## src/rtl/irq_controller.sv

```systemverilog
// Edge-triggered interrupt collector for the processor IRQ input.
// Ack and return-to-user are inferred from the processor fetch address.
module irq_controller #(
  parameter int unsigned NUM_SRC = 4,
  parameter int unsigned ID_W    = 2,
  parameter logic [31:0] XADR    = 32'h80000008
) (
  input  logic               clk,
  input  logic               RESET,
  input  logic [NUM_SRC-1:0] src_in,
  input  logic [NUM_SRC-1:0] irq_mask,
  input  logic [31:0]        InstAdd,
  output logic               IRQ,
  output logic [ID_W-1:0]    irq_id,
  output logic [NUM_SRC-1:0] pending,
  output logic               busy
);

  typedef enum logic [1:0] {StIdle, StAssert, StService} state_e;

  state_e               state_q, state_d;
  logic                 irq_q, irq_d;
  logic [ID_W-1:0]      id_q, id_d;
  logic [NUM_SRC-1:0]   pend_q, pend_d;
  logic                 busy_q, busy_d;
  logic [NUM_SRC-1:0]   src_prev_q;
  logic                 kernel_prev_q;

  logic [NUM_SRC-1:0]   edges, req, clr;
  logic [ID_W-1:0]      sel_id;
  logic                 found;
  logic                 ack;

  assign edges = src_in & ~src_prev_q;
  assign req   = pend_q & irq_mask;
  // Only a user->supervisor transition landing on the handler counts as an ack.
  assign ack   = (state_q == StAssert) && (InstAdd == XADR) && !kernel_prev_q;

  always_comb begin
    sel_id = '0;
    found  = 1'b0;
    for (int k = 0; k < NUM_SRC; k++) begin
      if (req[k] && !found) begin
        sel_id = ID_W'(k);
        found  = 1'b1;
      end
    end
  end

  always_comb begin
    state_d = state_q;
    irq_d   = irq_q;
    id_d    = id_q;
    busy_d  = busy_q;
    clr     = '0;
    case (state_q)
      StIdle: begin
        irq_d = 1'b0;
        if (|req) begin
          id_d    = sel_id;
          irq_d   = 1'b1;
          state_d = StAssert;
        end
      end
      StAssert: begin
        if (ack) begin
          clr[id_q] = 1'b1;
          irq_d     = 1'b0;
          busy_d    = 1'b1;
          state_d   = StService;
        end else if (!irq_mask[id_q]) begin
          irq_d   = 1'b0;
          state_d = StIdle;
        end
      end
      StService: begin
        if (!InstAdd[31]) begin
          busy_d  = 1'b0;
          state_d = StIdle;
        end
      end
      default: begin
        state_d = StIdle;
        irq_d   = 1'b0;
        busy_d  = 1'b0;
      end
    endcase
    // New edges win over a same-cycle ack clear.
    pend_d = (pend_q & ~clr) | edges;
  end

  always_ff @(posedge clk) begin
    if (RESET) begin
      state_q       <= StIdle;
      irq_q         <= 1'b0;
      id_q          <= '0;
      pend_q        <= '0;
      busy_q        <= 1'b0;
      kernel_prev_q <= 1'b1;
      src_prev_q    <= src_in;
    end else begin
      state_q       <= state_d;
      irq_q         <= irq_d;
      id_q          <= id_d;
      pend_q        <= pend_d;
      busy_q        <= busy_d;
      kernel_prev_q <= InstAdd[31];
      src_prev_q    <= src_in;
    end
  end

  assign IRQ     = irq_q;
  assign irq_id  = id_q;
  assign pending = pend_q;
  assign busy    = busy_q;

endmodule

```

## config.mk

```make
export PLATFORM = ihp-sg13g2
export DESIGN_NAME = irq_controller
export DESIGN_NICKNAME = d
export VERILOG_FILES = /design/src/rtl/irq_controller.sv
export SDC_FILE = /design/constraint.sdc
export NUM_CORES = 1
export LEC_CHECK = 0
export ABC_AREA = 0
export BUFFER_PORTS_ARGS = -buffer_cell sg13g2_buf_4
export CAP_MARGIN = 15
export CORE_AREA = 20 20 83 86
export CTS_BUF_LIST = sg13g2_buf_8
export CTS_CLUSTER_SIZE = 5
export DETAILED_ROUTE_END_ITERATION = 10
export DIE_AREA = 0 0 103 106
export PLACE_DENSITY_LB_ADDON = 0.2
export SYNTH_ARGS = -nofsm -noshare
export SYNTH_HDL_FRONTEND = slang
export SYNTH_SLANG_ARGS = --single-unit
```

## constraint.sdc

```tcl
create_clock -name clk -period 1 [get_ports clk]
set_input_delay 0.05 -clock clk [delete_from_list [all_inputs] [get_ports clk]]
set_output_delay 0.05 -clock clk [all_outputs]
set_load 0.01 [all_outputs]
```

==> results of run 1 <==
[final timing paths]
kind,startpoint,to,slack (ns),cells after the start
worst min-delay path,RESET,state_q[1],0.07,2
worst max register to register,state_q[1],irq_id[0],0.11,5
worst max-delay path,state_q[1],irq_id[0],0.11,5
worst min register to register,IRQ,IRQ,0.32,2
[power breakdown]
| part | switching [uW] | internal, uW |
|---|---|---|
| Sequential | 17.3 | 844 |
| Combinational | 75.5 | 144 |
| Clock | 176 | 370 |
[worst register-to-register path, stage delays in order (launching register included)]
cell and delay, ns:
dfrbpq_1 0.19, buf_1 0.10, or2_1 0.14, a21oi_1 0.14, nand3_1 0.11, a21oi_1 0.09
[metrics by stage]
stage          hold WS (ns)  instances  instance area, um^2  setup WS [ns]  total power [uW]
6_report             0.0680        163                 2470          0.106              1630
5_1_grt              0.0658        163                 2470         0.0124              1680
4_1_cts           0.0000777        160                 2430         0.0149              1630
3_5_place_dp          0.145        152                 2280         0.0206              1080
3_3_place_gp          0.144        152                 2280         0.0679              1070
2_1_floorplan        0.0822         99                 1530          0.116               939
[state kept, by name, summed over array words and instances, names as in the netlist]
signal / flops
pending: 4
irq_id: 2
src_prev_q: 4
state_q: 2
IRQ: 1
busy: 1
kernel_prev_q: 1
[cell usage in the layout, fill, tap and decap left out, types with 5 or more instances in the layout]
cell / instances
buf_4: 49
dfrbpq_1: 15
tiehi: 15
o21ai_1: 9
a21oi_1: 7
nand2_1: 6
nand3_1: 6
inv_1: 6
nor2b_1: 5
buf_8: 5
[logic make-up after synthesis]
group	Yosys count	share of synthesized area, %
flops	15	51.3
mux	1	2.66
buf+inv	5	1.90
compound gates	19	12.7
simple gates	44	30.9
other cells	1	0.507
[per-layer routing]
layer,global-route usage [%],share of wire (%),vias up,routed length [um]
Metal5,0,0,-,0
Metal4,0,2.5,0,97
Metal3,7.31,38,24,1500
Metal2,16.0,59,343,2350
Metal1,-,-,464,-
[what timing repair did]
action                     CTS  global route
hold buffers                 2             2
setup endpoints to repair    0             4
setup buffers                0             1
hold endpoints to repair     2             2
[area by class of cell]
class | instances | area (um^2) | area share [%]
tie | 15 | 109 | 4.41
timing repair buffer | 58 | 815 | 33.0
multi-input combinational | 64 | 662 | 26.8
sequential | 15 | 735 | 29.7
inverter | 5 | 27.2 | 1.10
clock buffer | 5 | 118 | 4.77
clock inverter | 1 | 5.44 | 0.220
==> flow_metrics.py, run 1 <==
metrics = {
    "final_layout": {
        "drive_gt1_share_pct": 38.0,
        "nNetsFinal": 206,
        "post-route-util_pct": 65.5,
        "antenna_cells": 0,
        "area_delta_synth_final_pct": 72.6,
        "fillCellCount": 190,
    },
    "timing": {
        "tightest_slew_ns": 0.163,
        "min_period_over_period_pct": 89.4,
        "finalSetupViolations": 0,
        "slew_violations": 0,
        "drv_fanout": 0,
        "max_freq_mhz": 1120,
        "skew_ns": 0.00240,
        "rsz0062_at_grt": "no",
        "setup_tns_ns": 0,
        "finalCriticalPeriod_ns": 0.894,
        "max-slew-margin-rel_pct": 93.5,
        "finalHoldViolations": 0,
    },
    "pwr": {
        "power.leakage_uw": 0.102,
        "p_per_area_nw_per_um2": 659,
        "vdd_ir_drop_max_mv": 7.43,
    },
    "placed_design": {
        "io_buffers": 49,
        "gp_congestion": 0.529,
        "hpwl_um": 3490,
    },
    "clock_network": {
        "ctsResizeCount": 0,
        "clk_pin_slew_worst_paths_ns": 0.02,
        "cts_made_buffers": 5,
        "clk_path_buf_depth": 2,
        "clk_latency_ns": 0.14,
        "cts_root_buf": "buf_8",
        "cts_tree": "done",
        "numClockSinks": 15,
        "h-tree-depth": 2,
    },
    "detailed_routing": {
        "drtIter0Drc": 56,
        "drc": 0,
        "wl_per_cell_um": 24.2,
        "route.vias.total": 831,
        "via_per_inst": 5.10,
        "drtAntennaViolNets": 0,
        "finalWirelength_um": 3950,
        "first_pass_iters": 4,
    },
    "floorplan": {
        "die_h_um": 106,
        "start_util_pct": 37.9,
        "tapCellCount": 0,
        "io_pins": 50,
        "die_area_um2": 10900,
        "fp.dieW_um": 103,
        "rows": 16,
        "core_area_um2": 3770,
    },
    "critical_path": {
        "critPathMostFrequentCell": "a21oi_1",
        "crit_family": "simple AND/OR/NAND/NOR gates",
        "slowest_delay_ns": 0.19,
        "critical_path_class": "flip-flop to flip-flop",
        "path_cells": "buf_1 -> or2_1 -> a21oi_1 -> nand3_1 -> a21oi_1",
        "end_kind": "flip-flop",
        "critPathBufInv": 1,
        "cp-start-kind": "flip-flop",
        "required_ns": 1.01,
        "cp_max_fo": 4,
        "worstPathArrival_ns": 0.90,
        "cp_slowest_cell": "dfrbpq_1",
    },
    "synth": {
        "yosysTopAreaCellShare_pct": 51.3,
        "synth_cells": 85,
        "synth_area_um2": 1430,
        "avgSynthCellArea_um2": 16.8,
        "synth_seq_cells": 15,
        "synthTopCellsByArea": "dfrbpq_1, o21ai_1, a21oi_1, nand3_1, nor2b_1",
        "ys_seq_area_share_pct": 51.3,
        "synth_top_area_cell": "dfrbpq_1",
        "synth.distinct_cells": 24,
        "netlist_top_cells_count": "dfrbpq_1, o21ai_1, a21oi_1",
        "synth_warnings": 1,
        "yosysMostFrequentCell": "dfrbpq_1",
        "yosys_most_used_dff": "dfrbpq_1",
    },
    "run": {
        "max-cap-violations": 0,
    },
    "global_routing": {
        "track_usage_pct": 5.50,
        "antenna_found_initial": 0,
        "grt.overflow.total": 0,
        "first_global_vias": 882,
        "grt_max_degree": 8,
        "grt_pass1_wl_um": 6260,
    },
    "worst_hold_path": {
        "holdCritPathClass": "primary input to flip-flop",
    },
    "run_status": {
        "status": "finished, final reports clean",
    },
}
(Power assumes the default switching activity.)
==> run 2: changes to the inputs <==
--- a/config.mk
+++ b/config.mk
@@ -9,7 +9,6 @@
 export BUFFER_PORTS_ARGS = -buffer_cell sg13g2_buf_4
 export CAP_MARGIN = 15
 export CORE_AREA = 20 20 83 86
-export CTS_BUF_LIST = sg13g2_buf_8
 export CTS_CLUSTER_SIZE = 5
 export DETAILED_ROUTE_END_ITERATION = 10
 export DIE_AREA = 0 0 103 106
==> flow_metrics.py, run 2 (synthesized netlist as in run 1, its figures left out) <==
metrics = {
    "global_routing": {
        "antenna_found_initial": 0,
        "grt_max_degree": 8,
        "grt_pass1_wl_um": 6220,
        "first_global_vias": 886,
        "track_usage_pct": 5.49,
        "grt.overflow.total": 0,
    },
    "clock_network": {
        "h-tree-depth": 2,
        "clk_latency_ns": 0.19,
        "cts_root_buf": "buf_2",
        "clk_pin_slew_worst_paths_ns": 0.05,
        "clk_path_buf_depth": 2,
        "cts_made_buffers": 5,
        "numClockSinks": 15,
        "cts_tree": "done",
    },
    "floorplan": {
        "fp.dieW_um": 103,
        "rows": 16,
        "start_util_pct": 37.9,
        "io_pins": 50,
        "die_h_um": 106,
        "tapCellCount": 0,
        "die_area_um2": 10900,
        "core_area_um2": 3770,
    },
    "timing": {
        "setup_tns_ns": 0,
        "finalSetupViolations": 0,
        "min_period_over_period_pct": 90.7,
        "worst_slack_ns": 0.0932,
        "slew_violations": 0,
        "tightest_slew_ns": 0.162,
        "skew_ns": 0.00820,
        "finalCriticalPeriod_ns": 0.907,
        "finalHoldViolations": 0,
        "max_freq_mhz": 1100,
        "rsz0062_at_grt": "no",
        "max-slew-margin-rel_pct": 93.6,
        "drv_fanout": 0,
    },
    "critical_path": {
        "worstPathArrival_ns": 0.97,
        "cp_max_fo": 4,
        "cp-start-kind": "flip-flop",
        "rrSetupSlack_ns": 0.09,
        "critical_path_class": "flip-flop to flip-flop",
        "required_ns": 1.06,
        "end_kind": "flip-flop",
    },
    "final_layout": {
        "final_common_cell": "buf_4",
        "instances_no_fill": 163,
        "area_delta_synth_final_pct": 67.6,
        "post-route-util_pct": 63.6,
        "antenna_cells": 0,
        "nNetsFinal": 206,
        "drive_gt1_share_pct": 38.0,
        "final_cell_mix": "buf_4, dfrbpq_1, tiehi",
        "fin_area_um2": 2400,
    },
    "placed_design": {
        "post-place-ws_ns": 0.0206,
        "numPlacedInstances": 152,
        "hpwl_um": 3490,
        "place_area_um2": 2280,
        "io_buffers": 49,
        "gp_congestion": 0.529,
    },
    "detailed_routing": {
        "first_pass_iters": 4,
        "via_per_inst": 5.08,
        "route.vias.total": 828,
        "drc": 0,
        "drtAntennaViolNets": 0,
        "drtIter0Drc": 63,
        "finalWirelength_um": 3960,
        "wl_per_cell_um": 24.3,
    },
    "run": {
        "max-cap-violations": 0,
    },
    "pwr": {
        "power.leakage_uw": 0.105,
        "vdd_ir_drop_max_mv": 4.97,
        "p_per_area_nw_per_um2": 549,
    },
    "run_status": {
        "status": "finished, final reports clean",
    },
    "worst_hold_path": {
        "holdCritPathClass": "primary input to flip-flop",
    },
}
run 2: cell count changes in the layout (fill, tap and decap cells not counted):
| cell | before | now |
|---|---|---|
| buf_2 | 1 | 6 |
| buf_8 | 5 | 0 |
run 2: what timing repair did:
action                                  4_1_cts  5_1_grt
hold buffers                                  4        0
setup buffers                                 0        1
endpoints found under the setup margin        0        4
gates resized for setup                       0        0
hold endpoints to repair                      4        0
run 2: final cells by class:
cell class	count	area [um^2]
Fill cell	190	1380
Timing Repair Buffer	58	815
Sequential cell	15	735
Multi-Input combinational cell	64	662
Tie cell	15	109
Clock buffer	5	45.4
Inverter	5	27.2
Clock inverter	1	5.44
run 2: through the flow:
step / total power [uW] / hold WS [ns]
after detailed placement: 1080 / 0.145
after CTS: 1320 / 0.0127
after floorplan: 939 / 0.0822
after global routing: 1370 / 0.000129
final: 1320 / 0.0166
after global placement: 1070 / 0.144
run 2: final timing paths:
path / from / endpoint / cells after the start
setup / recovery: state_q[1] / irq_id[0] / 5
hold / removal: RESET / state_q[1] / 2
setup reg to reg: state_q[1] / irq_id[0] / 5
hold reg to reg: IRQ / IRQ / 2
run 2: power by group:
part	internal [uW]	switching (uW)
clock network	102	137
registers	839	17.5
logic	144	76.9
total	1090	232
run 2: critical path: stages, from the launching register on:
cell and delay (ns):
dfrbpq_1 0.20, buf_1 0.10, or2_1 0.14, a21oi_1 0.15
nand3_1 0.11, a21oi_1 0.09
run 2: layer usage:
metal   vias to the layer above  wire length, um  global-route usage [%]
Metal4                        0               55                       0
Metal5                        -                0                       0
Metal3                       19             1510                    7.50
Metal1                      461                -                       -
Metal2                      348             2400                    15.7
==> run 3: changes to the inputs <==
--- a/config.mk
+++ b/config.mk
@@ -12,6 +12,7 @@
 export CTS_CLUSTER_SIZE = 5
 export DETAILED_ROUTE_END_ITERATION = 10
 export DIE_AREA = 0 0 103 106
+export GPL_TIMING_DRIVEN = 0
 export PLACE_DENSITY_LB_ADDON = 0.2
 export SYNTH_ARGS = -nofsm -noshare
 export SYNTH_HDL_FRONTEND = slang
==> flow_metrics.py, run 3 (synthesized netlist as in run 1, its figures left out) <==
metrics = {
    "final_layout": {
        "final_cell_mix": "buf_4, tiehi, dfrbpq_1",
        "antenna_cells": 0,
        "instances_no_fill": 164,
        "post-route-util_pct": 64.2,
        "drive_gt1_share_pct": 38.4,
        "area_delta_synth_final_pct": 69.2,
        "nNetsFinal": 207,
        "final_common_cell": "buf_4",
    },
    "detailed_routing": {
        "via_per_inst": 5.27,
        "wl_per_cell_um": 25.0,
        "first_pass_iters": 4,
        "drc": 0,
        "drtIter0Drc": 51,
        "finalWirelength_um": 4100,
        "route.vias.total": 865,
        "drtAntennaViolNets": 0,
    },
    "critical_path": {
        "r2r-start": "state_q[0]",
        "critical_path_class": "flip-flop to flip-flop",
        "r2r_cells": 5,
        "end_kind": "flip-flop",
        "cp-start-kind": "flip-flop",
        "required_ns": 1.05,
        "reg2reg_to": "pending[3]",
        "worstPathArrival_ns": 1.00,
        "cp_max_fo": 6,
        "rrSetupSlack_ns": 0.05,
    },
    "clock_network": {
        "numClockSinks": 15,
        "h-tree-depth": 2,
        "cts_root_buf": "buf_2",
        "cts_tree": "done",
        "cts_made_buffers": 5,
        "clk_latency_ns": 0.19,
        "clk_path_buf_depth": 2,
        "clk_pin_slew_worst_paths_ns": 0.05,
    },
    "global_routing": {
        "grt_max_degree": 8,
        "first_global_vias": 872,
        "antenna_found_initial": 0,
        "track_usage_pct": 5.48,
        "grt_pass1_wl_um": 6100,
        "grt.overflow.total": 0,
    },
    "pwr": {
        "power.leakage_uw": 0.104,
        "switchingPower_uw": 236,
        "p_sw_share_pct": 17.8,
        "p_per_area_nw_per_um2": 548,
        "p_comb_share_pct": 16.9,
        "p_int_uw": 1090,
        "p_seq_share_pct": 64.9,
        "vdd_ir_drop_max_mv": 3.73,
        "power_frac_clock_pct": 18.2,
    },
    "timing": {
        "min_period_over_period_pct": 94.9,
        "setup_tns_ns": 0,
        "slew_violations": 0,
        "drv_fanout": 0,
        "skew_ns": 0.0120,
        "finalHoldViolations": 0,
        "tightest_slew_ns": 0.174,
        "max-slew-margin-rel_pct": 93.1,
        "finalSetupViolations": 0,
        "finalCriticalPeriod_ns": 0.949,
        "max_freq_mhz": 1050,
    },
    "worst_hold_path": {
        "holdCritPathClass": "primary input to flip-flop",
        "holdPathEnd": "state_q[1]",
        "holdPathStages": 2,
        "hp-start": "RESET",
    },
    "placed_design": {
        "gp_congestion": 0.521,
        "hpwl_um": 3470,
        "numPlacedInstances": 148,
        "io_buffers": 49,
    },
    "floorplan": {
        "start_util_pct": 37.9,
        "tapCellCount": 0,
        "die_h_um": 106,
        "core_area_um2": 3770,
        "rows": 16,
        "fp.dieW_um": 103,
        "die_area_um2": 10900,
        "io_pins": 50,
    },
    "run_status": {
        "status": "finished, final reports clean",
    },
    "run": {
        "max-cap-violations": 0,
    },
}
-- run 3: cell types whose count changed in the layout (fill, tap and decap cells not counted) --
cell | before | now
buf_2 | 6 | 5
buf_8 | 0 | 1
dfrbpq_2 | 0 | 1
dfrbpq_1 | 15 | 14
buf_1 | 4 | 5
-- run 3: worst max-delay path: stages, from the launching register on --
cell and delay [ns]:
dfrbpq_2 0.20, nor2b_2 0.12, nand3_1 0.14, nor4_2 0.17
buf_8 0.12, a221oi_1 0.06
-- run 3: layout make-up --
cell class / instances / area, um^2
multi-input cells: 64 / 662
flip-flops and latches: 15 / 737
clock inverters: 1 / 5.44
tie cells: 15 / 109
repair buffers: 59 / 836
fillers: 195 / 1350
clock buffers: 5 / 45.4
inverters: 5 / 27.2
-- run 3: worst max path at each step --
stage	slack [ns]	endpoint	cells past startpoint	start
2_1_floorplan	0.12	pending[3]	4	state_q[0]
3_3_place_gp	-0.1	pending[3]	4	state_q[0]
3_5_place_dp	-0.08	IRQ	4	state_q[0]
4_1_cts	0.04	pending[3]	5	state_q[0]
5_1_grt	-0.005	pending[3]	5	state_q[0]
6_report	0.05	pending[3]	5	state_q[0]
-- run 3: power by group through the flow --
| stage | Combinational, uW | Sequential, uW | Clock, uW |
|---|---|---|---|
| 2_1_floorplan | 71.0 | 868 | 0 |
| 6_report | 224 | 861 | 242 |
| 4_1_cts | 213 | 860 | 246 |
| 5_1_grt | 240 | 862 | 272 |
| 3_5_place_dp | 202 | 871 | 0 |
| 3_3_place_gp | 196 | 870 | 0 |
-- run 3: metrics by stage --
step	cell area (um^2)	hold WS (ns)	power, uW	worst slack [ns]
final	2420	0.0181	1330	0.0508
after global routing	2420	0.00436	1380	-0.00543
after CTS	2380	0.0140	1320	0.0428
after detailed placement	2240	0.145	1070	-0.0791
after global placement	2240	0.144	1070	-0.0963
after floorplan	1530	0.0822	939	0.116
-- run 3: what timing repair did --
item,in CTS,in global routing
setup endpoints to repair,6,8
hold buffers,4,0
pin swaps,1,2
gates resized for setup,0,1
hold endpoints to repair,4,0
setup buffers,1,5
-- run 3: routing by layer --
layer	track usage (%)	vias to the layer above	wire length (um)
Metal2	16.3	373	2520
Metal4	0	0	71
Metal1	-	465	-
Metal5	0	-	0
Metal3	7.04	27	1510
